[src/rtl/alu_pkg.sv]
// Shared definitions for the nibble-serial ALU: op encodings, FSM states, helpers.
package alu_pkg;

   localparam int NIB_W = 4;

   localparam logic [2:0] OP_ADD = 3'b000;
   localparam logic [2:0] OP_ADC = 3'b001;
   localparam logic [2:0] OP_SUB = 3'b010;
   localparam logic [2:0] OP_SBC = 3'b011;
   localparam logic [2:0] OP_AND = 3'b100;
   localparam logic [2:0] OP_XOR = 3'b101;
   localparam logic [2:0] OP_OR  = 3'b110;
   localparam logic [2:0] OP_CP  = 3'b111;

   typedef enum logic [1:0] {
      ST_IDLE = 2'd0,
      ST_LOW  = 2'd1,
      ST_HIGH = 2'd2,
      ST_DONE = 2'd3
   } alu_state_e;

   // 1 when the byte holds an even number of ones
   function automatic logic parity_even(input logic [7:0] v);
      return ~(^v);
   endfunction

   // Subtract-type ops run B inverted through the adder and report borrows
   function automatic logic is_sub(input logic [2:0] op);
      return (op == OP_SUB) || (op == OP_SBC) || (op == OP_CP);
   endfunction

endpackage

[src/rtl/alu_nib_add.sv]
// Single 4-bit adder shared by the low and high passes of the ALU core.
// c3 is the carry into the top bit, needed for the overflow flag on the high pass.
module alu_nib_add #(
   parameter int NIB_W = 4
) (
   input  logic [NIB_W-1:0] a,
   input  logic [NIB_W-1:0] b,
   input  logic             cin,
   output logic [NIB_W-1:0] sum,
   output logic             c3,
   output logic             cout
);

   logic [NIB_W:0]   full_sum;
   logic [NIB_W-1:0] part_sum;

   assign full_sum = {1'b0, a} + {1'b0, b} + {{NIB_W{1'b0}}, cin};
   assign part_sum = {1'b0, a[NIB_W-2:0]} + {1'b0, b[NIB_W-2:0]} + {{(NIB_W-1){1'b0}}, cin};

   assign sum  = full_sum[NIB_W-1:0];
   assign cout = full_sum[NIB_W];
   assign c3   = part_sum[NIB_W-1];

endmodule

[src/rtl/alu_nibble_core.sv]
// Nibble-serial Z80 ALU core. One 8-bit op runs as a low and a high pass
// through a single 4-bit adder; result and flags are registered on entry to DONE.
//
// state   | meaning
// --------+-----------------------------------------------------------
// ST_IDLE | waiting for start; operands captured on acceptance
// ST_LOW  | low-nibble pass, stores low sum and half carry c4
// ST_HIGH | high-pass, result/flags registered at exit, done raised
// ST_DONE | done pulse cycle, busy drops on return to IDLE
module alu_nibble_core #(
   parameter int NIB_W    = 4,
   parameter bit HOLD_RES = 1'b1
) (
   input  logic                 clk,
   input  logic                 nreset,
   input  logic                 start,
   input  logic [2:0]           op543,
   input  logic                 shift_mode,
   input  logic [2*NIB_W-1:0]   acc,
   input  logic [NIB_W-1:0]     db_in_low,
   input  logic [NIB_W-1:0]     db_in_high,
   input  logic                 cf_shift,
   input  logic                 cf_in,
   output logic                 busy,
   output logic                 done,
   output logic [2*NIB_W-1:0]   result,
   output logic                 sf,
   output logic                 zf,
   output logic                 hf,
   output logic                 pvf,
   output logic                 nf,
   output logic                 cf
);

   import alu_pkg::*;

   localparam int BW = 2 * NIB_W;

   alu_state_e       state_q;
   logic [BW-1:0]    a_q;
   logic [BW-1:0]    b_q;
   logic [2:0]       op_q;
   logic             shift_q;
   logic             cf_shift_q;
   logic             cf_in_q;
   logic [NIB_W-1:0] lo_sum_q;
   logic             c4_q;
   logic             busy_q;
   logic             done_q;
   logic [BW-1:0]    result_q;
   logic             sf_q, zf_q, hf_q, pvf_q, nf_q, cf_q;

   logic             sub_op;
   logic             k0;
   logic [BW-1:0]    b_eff;
   logic [NIB_W-1:0] add_a, add_b, add_sum;
   logic             add_cin, add_c3, add_cout;
   logic [BW-1:0]    logic_res;

   logic [BW-1:0]    res_d;
   logic             wr_res_d;
   logic             sf_d, zf_d, hf_d, pvf_d, nf_d, cf_d;

   // Adder operand and carry-in selection: low nibble in LOW, high nibble chained on c4 in HIGH
   always_comb begin
      sub_op = is_sub(op_q);
      b_eff  = sub_op ? ~b_q : b_q;
      case (op_q)
         OP_ADC:        k0 = cf_in_q;
         OP_SUB, OP_CP: k0 = 1'b1;
         OP_SBC:        k0 = ~cf_in_q;
         default:       k0 = 1'b0;
      endcase
      if (state_q == ST_HIGH) begin
         add_a   = a_q[BW-1:NIB_W];
         add_b   = b_eff[BW-1:NIB_W];
         add_cin = c4_q;
      end else begin
         add_a   = a_q[NIB_W-1:0];
         add_b   = b_eff[NIB_W-1:0];
         add_cin = k0;
      end
   end

   alu_nib_add #(
      .NIB_W (NIB_W)
   ) u_nib_add (
      .a    (add_a),
      .b    (add_b),
      .cin  (add_cin),
      .sum  (add_sum),
      .c3   (add_c3),
      .cout (add_cout)
   );

   // Final result and flags, evaluated during the HIGH pass
   always_comb begin
      case (op_q)
         OP_AND:  logic_res = a_q & b_q;
         OP_XOR:  logic_res = a_q ^ b_q;
         OP_OR:   logic_res = a_q | b_q;
         default: logic_res = '0;
      endcase

      res_d    = {add_sum, lo_sum_q};
      hf_d     = c4_q ^ sub_op;
      cf_d     = add_cout ^ sub_op;
      pvf_d    = add_c3 ^ add_cout;
      nf_d     = sub_op;
      wr_res_d = (op_q != OP_CP);

      if (shift_q) begin
         res_d    = b_q;
         cf_d     = cf_shift_q;
         hf_d     = 1'b0;
         nf_d     = 1'b0;
         pvf_d    = parity_even(b_q);
         wr_res_d = 1'b1;
      end else if (op_q[2] && (op_q != OP_CP)) begin
         res_d    = logic_res;
         cf_d     = 1'b0;
         hf_d     = (op_q == OP_AND);
         nf_d     = 1'b0;
         pvf_d    = parity_even(logic_res);
      end

      sf_d = res_d[BW-1];
      zf_d = (res_d == '0);
   end

   // Sequencer FSM with registered handshake, result and flags
   always_ff @(posedge clk) begin
      if (!nreset) begin
         state_q    <= ST_IDLE;
         a_q        <= '0;
         b_q        <= '0;
         op_q       <= OP_ADD;
         shift_q    <= 1'b0;
         cf_shift_q <= 1'b0;
         cf_in_q    <= 1'b0;
         lo_sum_q   <= '0;
         c4_q       <= 1'b0;
         busy_q     <= 1'b0;
         done_q     <= 1'b0;
         result_q   <= '0;
         sf_q       <= 1'b0;
         zf_q       <= 1'b0;
         hf_q       <= 1'b0;
         pvf_q      <= 1'b0;
         nf_q       <= 1'b0;
         cf_q       <= 1'b0;
      end else begin
         done_q <= 1'b0;
         case (state_q)
            ST_IDLE: begin
               if (start) begin
                  a_q        <= acc;
                  b_q        <= {db_in_high, db_in_low};
                  op_q       <= op543;
                  shift_q    <= shift_mode;
                  cf_shift_q <= cf_shift;
                  cf_in_q    <= cf_in;
                  busy_q     <= 1'b1;
                  state_q    <= ST_LOW;
                  if (!HOLD_RES) begin
                     result_q <= '0;
                     sf_q     <= 1'b0;
                     zf_q     <= 1'b0;
                     hf_q     <= 1'b0;
                     pvf_q    <= 1'b0;
                     nf_q     <= 1'b0;
                     cf_q     <= 1'b0;
                  end
               end
            end
            ST_LOW: begin
               lo_sum_q <= add_sum;
               c4_q     <= add_cout;
               state_q  <= ST_HIGH;
            end
            ST_HIGH: begin
               if (wr_res_d) begin
                  result_q <= res_d;
               end
               sf_q    <= sf_d;
               zf_q    <= zf_d;
               hf_q    <= hf_d;
               pvf_q   <= pvf_d;
               nf_q    <= nf_d;
               cf_q    <= cf_d;
               done_q  <= 1'b1;
               state_q <= ST_DONE;
            end
            ST_DONE: begin
               busy_q  <= 1'b0;
               state_q <= ST_IDLE;
            end
            default: begin
               busy_q  <= 1'b0;
               state_q <= ST_IDLE;
            end
         endcase
      end
   end

   assign busy   = busy_q;
   assign done   = done_q;
   assign result = result_q;
   assign sf     = sf_q;
   assign zf     = zf_q;
   assign hf     = hf_q;
   assign pvf    = pvf_q;
   assign nf     = nf_q;
   assign cf     = cf_q;

endmodule

[config.mk]
export PLATFORM = asap7
export DESIGN_NAME = alu_nibble_core
export DESIGN_NICKNAME = d
export VERILOG_FILES = /design/src/rtl/alu_pkg.sv /design/src/rtl/alu_nib_add.sv /design/src/rtl/alu_nibble_core.sv
export SDC_FILE = /design/constraint.sdc
export NUM_CORES = 1
export LEC_CHECK = 0
export BUFFER_PORTS_ARGS = -buffer_cell BUFx2_ASAP7_75t_R
export CORE_MARGIN = 2.5
export CORE_UTILIZATION = 50
export CORNER = BC
export DETAILED_ROUTE_END_ITERATION = 16
export GPL_TIMING_DRIVEN = 0
export PLACE_DENSITY_LB_ADDON = 0.12
export SYNTH_ARGS = -nofsm -noshare
export SYNTH_HDL_FRONTEND = slang
export SYNTH_SLANG_ARGS = --single-unit
[constraint.sdc]
# times in ps, capacitances in fF
create_clock -name clk -period 490 [get_ports clk]
set_clock_uncertainty 10 [all_clocks]
set_input_delay 73.5 -clock clk [delete_from_list [all_inputs] [get_ports clk]]
set_output_delay 73.5 -clock clk [all_outputs]
set_load 2 [all_outputs]
* Yosys cells after proc, flatten, opt, wreduce, memory -nomap -nowiden *
Cells that the tools add are included.

storage, ports and cells
  output and inout port bits = 16
  register bits after elaboration = 45
  input bits = 25
  logic and storage cells = 78

operators by class
  bitwise operators = 10
  equal/unequal tests = 12
  muxes and demuxes = 22
  add/sub/neg operators = 4
  reductions and logical operators = 12

operators with widths
  cell                                                  count
  2-to-1 mux 8 bit                                      3
  one-hot mux 8 bit (3 select lines)                    1
  parity 8 bit                                          2
  equality test 3 bit (second input constant)           4
  2-to-1 mux 1 bit                                      12
  AND 8 bit                                             1
  zero test 8 bit                                       1
  2-to-1 mux 4 bit                                      2
  NOT 8 bit                                             1
  OR 8 bit                                              1
  one-hot mux 2 bit (4 select lines)                    1
  bitwise XOR 8 bit                                     1
  equality test 3 x 2 -> 1 bit (second input constant)  2
  AND reduction 2 bit                                   3
  adder 4 x 4 -> 5 bit                                  1
  adder 5 x 1 -> 5 bit                                  1
  adder 3 x 3 -> 4 bit                                  1
  adder 4 x 1 -> 4 bit                                  1
  equality test 2 bit (second input constant)           2
  equality test 3 x 1 -> 1 bit (second input constant)  1
  inequality test 3 bit (second input constant)         1
  NOT 1 bit                                             3
  one-hot mux 1 bit (3 select lines)                    1
  bitwise XOR 1 bit                                     3
  other kinds (9)                                       10

* Longest topological paths before layout *
Gate-level depths: netlist of run 1.

  depth after elaboration = 10
  depth in mapped cells = 17

* Modules after synthesis *
Synthesis of run 1 repeated with hierarchy kept, for this count alone.

second synthesis, totals
  cells, all modules = 353
  area total of the unflattened synthesis = 44.119 µm²

by module, submodules not included
  module           cells each  seq. area each (µm²)  area each (µm²)  times used
  alu_nibble_core  330         13.122                41.393           1
  alu_nib_add      23          0.000                 2.726            1

* Least setup slack after synthesis of run 1 *
Ideal clock, no wire load.

  kind = reg-to-reg
  start = register state_q[1]
  end = register zf_q, in the netlist zf
  data arrival time = 427.8 ps
  clock period less this slack = 452.8 ps
  required time = 465.0 ps
  buffers on the path = 2
  slack = 37.2 ps
  cell stages (with the launch flop) = 18
  path through = DFFHQNx1 -> BUFx6f -> INVx4 -> NAND2x1 -> BUFx8 -> AO21x1 -> XNOR2x2 -> FAx1 -> OA211x2 -> OR4x1 -> AO221x1 -> AO21x2 -> FAx1 -> AO221x1 -> OR5x1 -> INVx1 -> AND5x1 -> OA21x2

between the ends
  word-level cells in the longest chain between the ends = 7

ends and longest elaborated chain
  element                 line                    source
  from (decl)             alu_nibble_core.sv:39   alu_state_e state_q;
  from (signal assigned)  alu_nibble_core.sv:134  state_q <= ST_IDLE;
  from (signal assigned)  alu_nibble_core.sv:164  state_q <= ST_LOW;
  from (signal assigned)  alu_nibble_core.sv:179  state_q <= ST_HIGH;
  equality test 2 bit *   alu_nibble_core.sv:74   if (state_q == ST_HIGH) begin
  2-to-1 mux 4 bit        alu_nibble_core.sv:74
  adder 4 x 4 -> 5 bit    alu_nib_add.sv:17       assign full_sum = {1'b0, a} + {1'b0, b} + {{NIB_W{1'b0}}, cin};
  adder 5 x 1 -> 5 bit *  alu_nib_add.sv:17
  named net add_sum[3]    alu_nibble_core.sv:56   logic [NIB_W-1:0] add_a, add_b, add_sum;
  2-to-1 mux 8 bit *      alu_nibble_core.sv:119  end else if (op_q[2] && (op_q != OP_CP)) begin
  2-to-1 mux 8 bit *      alu_nibble_core.sv:112  if (shift_q) begin
  zero test 8 bit *       alu_nibble_core.sv:128  zf_d = (res_d == '0);
  to (signal assigned)    alu_nibble_core.sv:186  zf_q <= zf_d;
  to (decl)               alu_nibble_core.sv:51   logic sf_q, zf_q, hf_q, pvf_q, nf_q, cf_q;

The timed path passes the listed nets; every way through them passes the cells marked *.
A chain may end at the register's enable or synchronous reset.

* Worst setup path after layout of run 1 *
Same ends and word-level chain as after synthesis.

==> qor.csv, run 1 <==
metric,value,unit
status,completed,
p_per_area,8500,mW/mm²
synth_nets,369,
drv_cap,0,
reg2reg_depth,17,
synth_warnings,1,
final-hold-violation-count,0,
ys_seq_area_frac,0.300,
async_flop_share,0,
setup_violations,0,
endpoint_kind,flop,
ys_seq_elements,45,
num_rows,33,
place_inst,447,
min_path_type,reg -> reg,
tightest_slew,69.2,ps
route.detailed.drc,0,
cts_root_buf,BUFx2,
fin_crit_sh,0.959,
cp.required,515,ps
fillers,485,
htreeDepth,2,
area_growth,12.7,%
fp.dieW,14.4,µm
p_total,0.419,mW
maxSlewViolCount,0,
multiInputGateArea,26.1,µm²
leakage,32.7,nW
ioPinCount,41,
cp-start-kind,flop,
clock-sinks,45,
worstSkewPairLatency,40,ps
avgSynthCellArea,0.128,µm²
grt_usage,0.0547,
cts-resized-gates,0,
grt_pass1_wl,1.48,mm
vias,3194,
ant_nets,0,
dr.pass1.iters,4,
gp_congestion,0.583,
insertedDiodeCount,0,
layout-drive-gt1-share,0.492,
ir_drop,2220,µV
netlist_area,43.8,µm²
hpwlAfterDp,755,µm
final_nets,418,
holdWs,38.5,ps
floorplan.initialDensity,0.529,
min_path_cells,2,
cts.path.max_buffers,2,
cts_tree,done,
relSlewSlack,0.784,
core-area,82.8,µm²
initialDrtViolationCount,83,
instances_no_fill,456,
grt.overflow.total,0,
grt_pass1_vias,2823,
yosys_most_used_dff,DFFHQNx1,
numPortBuffers,40,
rsz0062_at_grt,false,
ys_types,38,
path_max_fanout,10,
crit_type,reg -> reg,
routed_wl,949,µm
critPathArrivalTime,495,ps
timing.fmax,2130,MHz
die_y,14.4,µm
clk_pin_slew,28,ps
fp.dieArea,206,µm²
grt_max_degree,13,
cts_buffers,5,
viasPerCell,7.00,
period_needed,470,ps
synthCells,341,
seqCellArea,13.1,µm²
post_drt_wl_per_cell,2.08,µm
## sequential cells by signal, summed over array words and instances (netlist names), 2 cells and up
register	count
a_q	8
b_q	8
result	8
lo_sum_q	4
op_q	3
state_q	2
## repair_timing
| action | in CTS | in global routing |
|---|---|---|
| hold buffers | 0 | 0 |
| setup buffers | 0 | 2 |
| setup endpoints to repair | 0 | 1 |
## path summary, 6_finish.rpt
kind / startpoint / to / slack, ps
max reg2reg: state_q[1]$_SDFFE_PN0P_ / zf$_SDFFE_PN0P_ / 20
min reg2reg: result[6]$_SDFFE_PN0P_ / result[6]$_SDFFE_PN0P_ / 39
min: result[6]$_SDFFE_PN0P_ / result[6]$_SDFFE_PN0P_ / 39
max: state_q[1]$_SDFFE_PN0P_ / zf$_SDFFE_PN0P_ / 20
## critical path, stage by stage (launching register included)
cell and delay, ps:
DFFHQNx1 42, BUFx6f 18, INVx4 10, NAND2x1 16, BUFx8 26, OA211x2 30
AOI21x1 13, FAx1 28, OA211x2 40, OR4x1 29, AO221x1 22, AO21x2 23
FAx1 42, AO221x1 29, OR5x1 29, INVx1 7, AND5x1 28, OA21x2 16
## area by class of cell
cell class                      count  area share
Timing Repair Buffer               42      0.0626
Tap cell                           66      0.0390
Buffer                             28      0.0567
Inverter                           36      0.0355
Clock buffer                        7      0.0112
Sequential cell                    45       0.266
Multi-Input combinational cell    232       0.529
## cells by family (layout without fill, tap and decap cells)
| logic type | after synthesis | count (layout) | synth area share |
|---|---|---|---|
| AOI/OAI and AO/OA | 124 | 124 | 0.326 |
| xor gates and xnor gates | 23 | 23 | 0.0852 |
| adders and majority gates | 3 | 3 | 0.0140 |
| buffers and inverters | 64 | 113 | 0.104 |
| DFF | 45 | 45 | 0.300 |
| and+or+nand+nor | 82 | 82 | 0.171 |
## power breakdown
group | total [mW] | switching (mW) | internal [mW]
sequential | 0.166 | 0.0101 | 0.156
clock | 0.0645 | 0.0431 | 0.0214
combinational | 0.189 | 0.0877 | 0.101
total | 0.419 | 0.141 | 0.279
## cell usage after synthesis (all sizes together) (8+ instances only)
library cell  number  area [µm²]
AND2               8       0.758
AND3               9       0.787
AO21              25        2.23
AO221              9        1.31
BUF               28        2.80
DFFHQN            45        13.1
INV               36        1.75
NAND2             23        2.01
NOR2               9       0.846
OA21              16        1.63
OA211             49        5.72
OAI21             11        1.28
OR2               11       0.962
OR3               12        1.05
XNOR2             20        3.25
## stage by stage
step	cell area (µm²)	TNS [ps]	setup WS, ps	utilization
final	49.4	0	20.0	0.596
after detailed placement	48.6	-1.17	-1.17	0.588
after floorplan	43.8	0	37.2	-
after CTS	49.2	0	1.29	0.594
after global routing	49.4	0	6.00	0.596
after global placement	48.6	0	1.15	0.588
## per-layer routing
metal	vias to the layer above	GRT usage	wire length, µm
M4	16	0.0245	95
M1	1288	-	-
M5	0	0.0104	17
M7	-	0	0
M6	0	0	0
M3	165	0.103	430
M2	1725	0.128	405
## cell usage in the layout (no fill, tap or decap), drive strengths merged
cell / instances
AND3: 9
OAI21: 11
AO211: 1
NAND2: 23
XNOR2: 20
NOR2: 9
AND4: 4
AOI21: 7
XOR2: 3
AOI221: 2
OR5: 1
AO21: 25
AO221: 9
AO22: 1
DFFHQN: 45
INV: 36
OR2: 11
OA211: 49
OA21: 16
BUF: 77
FA: 3
AND5: 1
AOI211: 3
OR4: 4
AND2: 8
OR3: 12
Note: power is estimated with default switching activity, not from simulation.
==> run 2, diff against run 1 <==
PLACE_DENSITY = 0.79   (was unset)
PLACE_DENSITY_LB_ADDON = unset   (was 0.12)
==> qor.csv, run 2 (synthesis results as in run 1) <==
metric,value,unit,change
sw_frac_of_total,0.340,,was 0.336
path_max_fanout,10,,unchanged
worstSkewPairLatency,42,ps,was 40 ps
clock-sinks,45,,unchanged
m2_length,377,µm,was 405 µm
maxSlewViolCount,0,,unchanged
fp.dieW,14.4,µm,unchanged
comb_power_share,0.443,,was 0.449
min_path_type,in -> reg,,was reg -> reg
final-hold-violation-count,0,,unchanged
holdWs,38.2,ps,was 38.5 ps
numPortBuffers,40,,unchanged
grt_pass1_vias,2891,,"was 2,823"
vias,3257,,"was 3,194"
final_nets,417,,was 418
cts.path.max_buffers,2,,unchanged
setup_tns,0,ps,unchanged
die_y,14.4,µm,unchanged
endpoint_kind,flop,,unchanged
dr.pass1.iters,4,,unchanged
worstHoldEndpoint,a_q[4]$_SDFFE_PN0P_,,was result[6]$_SDFFE_PN0P_
relSlewSlack,0.797,,was 0.784
core-area,82.8,µm²,unchanged
rsz0062_at_grt,false,,unchanged
num_rows,33,,unchanged
layout-drive-gt1-share,0.492,,unchanged
grt_pass1_wl,1.48,mm,unchanged
ioPinCount,41,,unchanged
dr_wl_m4,113,µm,was 95 µm
drv_cap,0,,unchanged
clk_pin_slew,33,ps,was 28 ps
min_path_cells,2,,unchanged
viasPerCell,7.14,,was 7.00
htreeDepth,2,,unchanged
cts_tree,done,,unchanged
hpwlAfterDp,749,µm,was 755 µm
cts-resized-gates,0,,unchanged
p_int,0.279,mW,about the same
initialDrtViolationCount,105,,was 83
hp-start,acc[4],,was result[6]$_SDFFE_PN0P_
grt_usage,0.0539,,was 0.0547
cp.required,516,ps,was 515 ps
grt.overflow.total,0,,unchanged
cp-start-kind,flop,,unchanged
p_sw,0.144,mW,was 0.141 mW
critPathArrivalTime,493,ps,was 495 ps
gp_congestion,0.579,,was 0.583
period_needed,466,ps,was 470 ps
reg2reg_from,state_q[1]$_SDFFE_PN0P_,,unchanged
hold_buffers,0,,unchanged
routed_wl,943,µm,was 949 µm
ant_nets,0,,unchanged
fp.dieArea,206,µm²,unchanged
ir_drop,2020,µV,was 2220 µV
reg2reg_depth,18,,was 17
fin_crit_sh,0.952,,was 0.959
timing.fmax,2140,MHz,was 2130 MHz
timing.rr.end,zf$_SDFFE_PN0P_,,unchanged
status,completed,,unchanged
insertedDiodeCount,0,,unchanged
ff2ff_setup_slack,24,ps,was 20 ps
grt_max_degree,14,,was 13
area_growth,12.7,%,about the same
floorplan.initialDensity,0.529,,unchanged
p_per_area,8570,mW/mm²,was 8500 mW/mm²
layout_commonest_cell,BUFx2,,unchanged
clkPwrFrac,0.163,,was 0.154
setup_violations,0,,unchanged
tightest_slew,64.8,ps,was 69.2 ps
final_cell_mix,"BUFx2 (60), OA211x2 (49), DFFHQNx1 (45)",,unchanged
post_drt_wl_per_cell,2.07,µm,was 2.08 µm
m3_length,435,µm,was 430 µm
fillers,449,,was 485
crit_type,reg -> reg,,unchanged
cts_root_buf,BUFx2,,unchanged
route.detailed.drc,0,,unchanged
p_seq_frac,0.394,,was 0.397
leakage,32.7,nW,about the same
cts_buffers,5,,unchanged
run 2: repair_timing:
action,CTS,global route
setup buffers,0,1
hold endpoints to repair,0,0
setup endpoints to repair,0,1
run 2: worst max-delay path, cell delays in order (launching register included):
cell and delay, ps:
DFFHQNx1 42, BUFx6f 18, INVx4 11, NAND2x1 16, BUFx8 26, OA211x2 30
AOI21x1 13, FAx1 18, BUFx3 21, AND4x1 14, OR4x1 28, AO221x1 22
AO21x2 23, FAx1 54, AO221x1 29, OR5x1 28, INVx1 7, AND5x1 27
OA21x2 16
run 2: power by group through the flow:
stage | combinational (mW) | sequential [mW] | clock (mW)
global placement | 0.184 | 0.171 | 0
global route | 0.195 | 0.167 | 0.0719
detailed placement | 0.186 | 0.172 | 0
floorplan | 0.163 | 0.170 | 0
finish | 0.187 | 0.166 | 0.0689
CTS | 0.186 | 0.166 | 0.0694
run 2: area by class of cell:
| class | count | area (µm²) | area share |
|---|---|---|---|
| multi-input cells | 232 | 26.1 | 0.529 |
| inverters | 36 | 1.75 | 0.0355 |
| plain buffers | 28 | 2.80 | 0.0567 |
| clock inverters | 1 | 0.0729 | 0.00148 |
| clock buffers | 7 | 0.554 | 0.0112 |
| flip-flops and latches | 45 | 13.1 | 0.266 |
| well taps | 66 | 1.92 | 0.0390 |
| repair buffers | 41 | 3.00 | 0.0609 |
run 2: per-layer routing:
metal  global-route usage  part of all wire  vias up
M7                      0                 0        -
M6                      0                 0        0
M5                 0.0111             0.018        0
M4                 0.0213              0.12       18
M3                  0.101              0.46      212
M2                  0.128              0.40     1740
M1                      -                 -     1287
run 2: worst max path at each step:
stage / from / endpoint / slack, ps
global placement: state_q[1]$_SDFFE_PN0P_ / zf$_SDFFE_PN0P_ / 5
CTS: state_q[1]$_SDFFE_PN0P_ / zf$_SDFFE_PN0P_ / 7
finish: state_q[1]$_SDFFE_PN0P_ / zf$_SDFFE_PN0P_ / 24
floorplan: state_q[1]$_SDFFE_PN0P_ / zf$_SDFFE_PN0P_ / 37
global route: state_q[1]$_SDFFE_PN0P_ / zf$_SDFFE_PN0P_ / 9
detailed placement: state_q[1]$_SDFFE_PN0P_ / zf$_SDFFE_PN0P_ / 4
run 2: through the flow:
| stage | area [µm²] | power (mW) | std cells | utilization | setup slack (ps) |
|---|---|---|---|---|---|
| final | 49.3 | 0.423 | 456 | 0.596 | 23.5 |
| after global routing | 49.3 | 0.434 | 456 | 0.596 | 8.85 |
| after CTS | 49.3 | 0.422 | 455 | 0.595 | 6.52 |
| after detailed placement | 48.6 | 0.358 | 447 | 0.588 | 3.76 |
| after global placement | 48.6 | 0.356 | 447 | 0.588 | 4.53 |
| after floorplan | 43.8 | 0.333 | 341 | - | 37.2 |
==> run 3, diff against run 2 <==
SYNTH_HIERARCHICAL = 1   (was unset)
SYNTH_MINIMUM_KEEP_SIZE = 0   (was unset)
==> qor.csv, run 3 <==
metric,value,unit,change
die_y,14.4,µm,about the same
synth_top_area_cell,DFFHQNx1,,unchanged
min_path_type,reg -> reg,,was in -> reg
yosys_most_used_dff,DFFHQNx1,,unchanged
ant_nets,0,,unchanged
endpoint_kind,flop,,unchanged
gp_congestion,0.579,,about the same
cts_setup_buffers,0,,unchanged
clk_pin_slew,32,ps,was 33 ps
cts_buffers,5,,unchanged
dr.pass1.iters,4,,unchanged
grt_pass1_vias,2947,,"was 2,891"
reg2reg_from,state_q[1]$_SDFFE_PN0P_,,unchanged
viasPerCell,7.00,,was 7.14
period_needed,409,ps,was 466 ps
num_rows,34,,was 33
grt_max_degree,15,,was 14
layout-drive-gt1-share,0.486,,was 0.492
synth_nets,380,,was 369
insertedDiodeCount,0,,unchanged
final_cell_mix,"BUFx2 (64), DFFHQNx1 (45), OA211x2 (44)",,"was BUFx2 (60), OA211x2 (49), DFFHQNx1 (45)"
final_nets,427,,was 417
post_drt_wl_per_cell,2.02,µm,was 2.07 µm
fp.dieArea,207,µm²,was 206 µm²
initialDrtViolationCount,103,,was 105
leakage,33.0,nW,was 32.7 nW
grt_usage,0.0534,,was 0.0539
min_path_cells,1,,was 2
netlist_area,44.1,µm²,was 43.8 µm²
cts_root_buf,BUFx2,,unchanged
setup_violations,0,,unchanged
ff2ff_setup_slack,81,ps,was 24 ps
p_seq_frac,0.362,,was 0.394
drv_cap,0,,unchanged
reg2reg_depth,15,,was 18
vias,3283,,"was 3,257"
ys_seq_area_frac,0.297,,was 0.300
fp.dieW,14.4,µm,about the same
async_flop_share,0,,unchanged
crit_type,reg -> reg,,unchanged
grt_pass1_wl,1.47,mm,was 1.48 mm
core-area,85.8,µm²,was 82.8 µm²
tightest_slew,67.9,ps,was 64.8 ps
instances_no_fill,469,,was 456
avgSynthCellArea,0.125,µm²,was 0.128 µm²
synth_area_leaders,"DFFHQNx1 (30%), OA211x2 (12%), OA21x2 (7.4%)",,"was DFFHQNx1 (30%), OA211x2 (13%), XNOR2x2 (6.2%)"
comb_power_share,0.458,,was 0.443
hold_buffers,0,,unchanged
ir_drop,2120,µV,was 2020 µV
htreeDepth,2,,unchanged
synth_warnings,33,,was 1
hpwlAfterDp,753,µm,was 749 µm
cp-start-kind,flop,,unchanged
ys_types,36,,was 38
synthCells,353,,was 341
p_int,0.306,mW,was 0.279 mW
p_sw,0.156,mW,was 0.144 mW
cts_tree,done,,unchanged
hp-start,sf$_SDFFE_PN0P_,,was acc[4]
synth_common_cells,"DFFHQNx1 (45), OA211x2 (44), NAND2x1 (36), INVx1 (35), OA21x2 (32)",,"was OA211x2 (49), DFFHQNx1 (45), INVx1 (31), NAND2x1 (23), AO21x1 (22)"
maxSlewViolCount,0,,unchanged
floorplan.initialDensity,0.514,,was 0.529
status,completed,,unchanged
timing.fmax,2440,MHz,was 2140 MHz
rsz0062_at_grt,false,,unchanged
final-hold-violation-count,0,,unchanged
final_util,0.581,,was 0.596
p_per_area,9260,mW/mm²,was 8570 mW/mm²
yosysMostFrequentCell,DFFHQNx1,,was OA211x2
cts-resized-gates,0,,unchanged
routed_wl,946,µm,was 943 µm
relSlewSlack,0.788,,was 0.797
layout_commonest_cell,BUFx2,,unchanged
route.detailed.drc,0,,unchanged
cts.path.max_buffers,2,,unchanged
netlist.area_leader.share,0.297,,was 0.300
critPathArrivalTime,434,ps,was 493 ps
numPortBuffers,40,,unchanged
worstSkewPairLatency,43,ps,was 42 ps
area_growth,13.0,%,was 12.7%
clkPwrFrac,0.180,,was 0.163
path_max_fanout,10,,unchanged
sw_frac_of_total,0.337,,was 0.340
place_inst,461,,was 447
timing.rr.end,zf$_SDFFE_PN0P_,,unchanged
setup_tns,0,ps,unchanged
fin_crit_sh,0.835,,was 0.952
grt.overflow.total,0,,unchanged
ioPinCount,41,,unchanged
clock-sinks,45,,unchanged
worstHoldEndpoint,sf$_SDFFE_PN0P_,,was a_q[4]$_SDFFE_PN0P_
cp.required,515,ps,was 516 ps
ys_seq_elements,45,,unchanged
## run 3: cell count changes after synthesis, sizes merged, moves of 3 or more
cell / before / now
OA21: 16 / 32
NAND2: 23 / 36
OAI21: 11 / 2
OA211: 49 / 44
OR2: 11 / 6
AND3: 9 / 13
AO21: 25 / 21
BUF: 28 / 32
AND4: 4 / 1
AO221: 9 / 6
NOR2: 9 / 12
## run 3: power groups by stage
stage | sequential, mW | clock, mW | combinational (mW)
2_1_floorplan | 0.170 | 0 | 0.186
3_3_place_gp | 0.172 | 0 | 0.208
3_5_place_dp | 0.172 | 0 | 0.210
4_1_cts | 0.167 | 0.0837 | 0.211
5_1_grt | 0.168 | 0.0872 | 0.219
6_report | 0.167 | 0.0832 | 0.211
## run 3: layer usage
| layer | wire length (µm) | global-route usage | vias up |
|---|---|---|---|
| M6 | 0 | 0 | 0 |
| M2 | 357 | 0.115 | 1755 |
| M5 | 23 | 0.0107 | 0 |
| M7 | 0 | 0 | - |
| M1 | - | - | 1296 |
| M4 | 112 | 0.0265 | 26 |
| M3 | 452 | 0.107 | 206 |
## run 3: logic make-up after synthesis
group,count (synthesis),synth area share
adders and majority gates,4,0.0152
buffers and inverters,67,0.106
xor gates and xnor gates,24,0.0892
DFF,45,0.297
AOI/OAI and AO/OA,121,0.307
and+or+nand+nor,92,0.185
## run 3: critical path, stage by stage (launching register included)
cell and delay, ps:
DFFHQNx1 49, INVx1 21, NAND2x1 23, BUFx6f 23, OA211x2 31, AOI21x1 12, FAx1 28, FAx1 34
XNOR2x2 28, XNOR2x2 27, NAND2x1 8, OA22x2 17, OA21x2 17, AND4x1 22, AND5x1 28, OA21x2 16
## run 3: worst max path at each step
stage / endpoint / from / slack [ps] / depth (start not counted)
2_1_floorplan: zf$_SDFFE_PN0P_ / op_q[1]$_SDFFE_PN0P_ / 106 / 17
3_3_place_gp: zf$_SDFFE_PN0P_ / op_q[1]$_SDFFE_PN0P_ / 90 / 17
3_5_place_dp: zf$_SDFFE_PN0P_ / op_q[1]$_SDFFE_PN0P_ / 86 / 17
4_1_cts: zf$_SDFFE_PN0P_ / op_q[1]$_SDFFE_PN0P_ / 85 / 17
5_1_grt: zf$_SDFFE_PN0P_ / state_q[1]$_SDFFE_PN0P_ / 71 / 15
6_report: zf$_SDFFE_PN0P_ / state_q[1]$_SDFFE_PN0P_ / 81 / 15
## run 3: layout make-up
| cell class | instances | area (µm²) |
|---|---|---|
| timing repair buffer | 40 | 2.92 |
| multi-input combinational | 241 | 26.3 |
| sequential | 45 | 13.1 |
| inverter | 35 | 1.53 |
| tap | 68 | 1.98 |
| buffer | 32 | 3.13 |
| clock inverter | 1 | 0.102 |
| fill | 474 | 35.9 |
| clock buffer | 7 | 0.714 |
## run 3: through the flow
step / area (µm²) / hold slack, ps / setup WS, ps / power, mW
6_report: 49.8 / 32.4 / 81.0 / 0.461
5_1_grt: 49.8 / 34.4 / 71.1 / 0.474
4_1_cts: 49.8 / 32.9 / 85.2 / 0.461
3_5_place_dp: 49.0 / 31.3 / 85.5 / 0.382
3_3_place_gp: 49.0 / 30.2 / 90.3 / 0.380
2_1_floorplan: 44.1 / 28.9 / 106 / 0.356
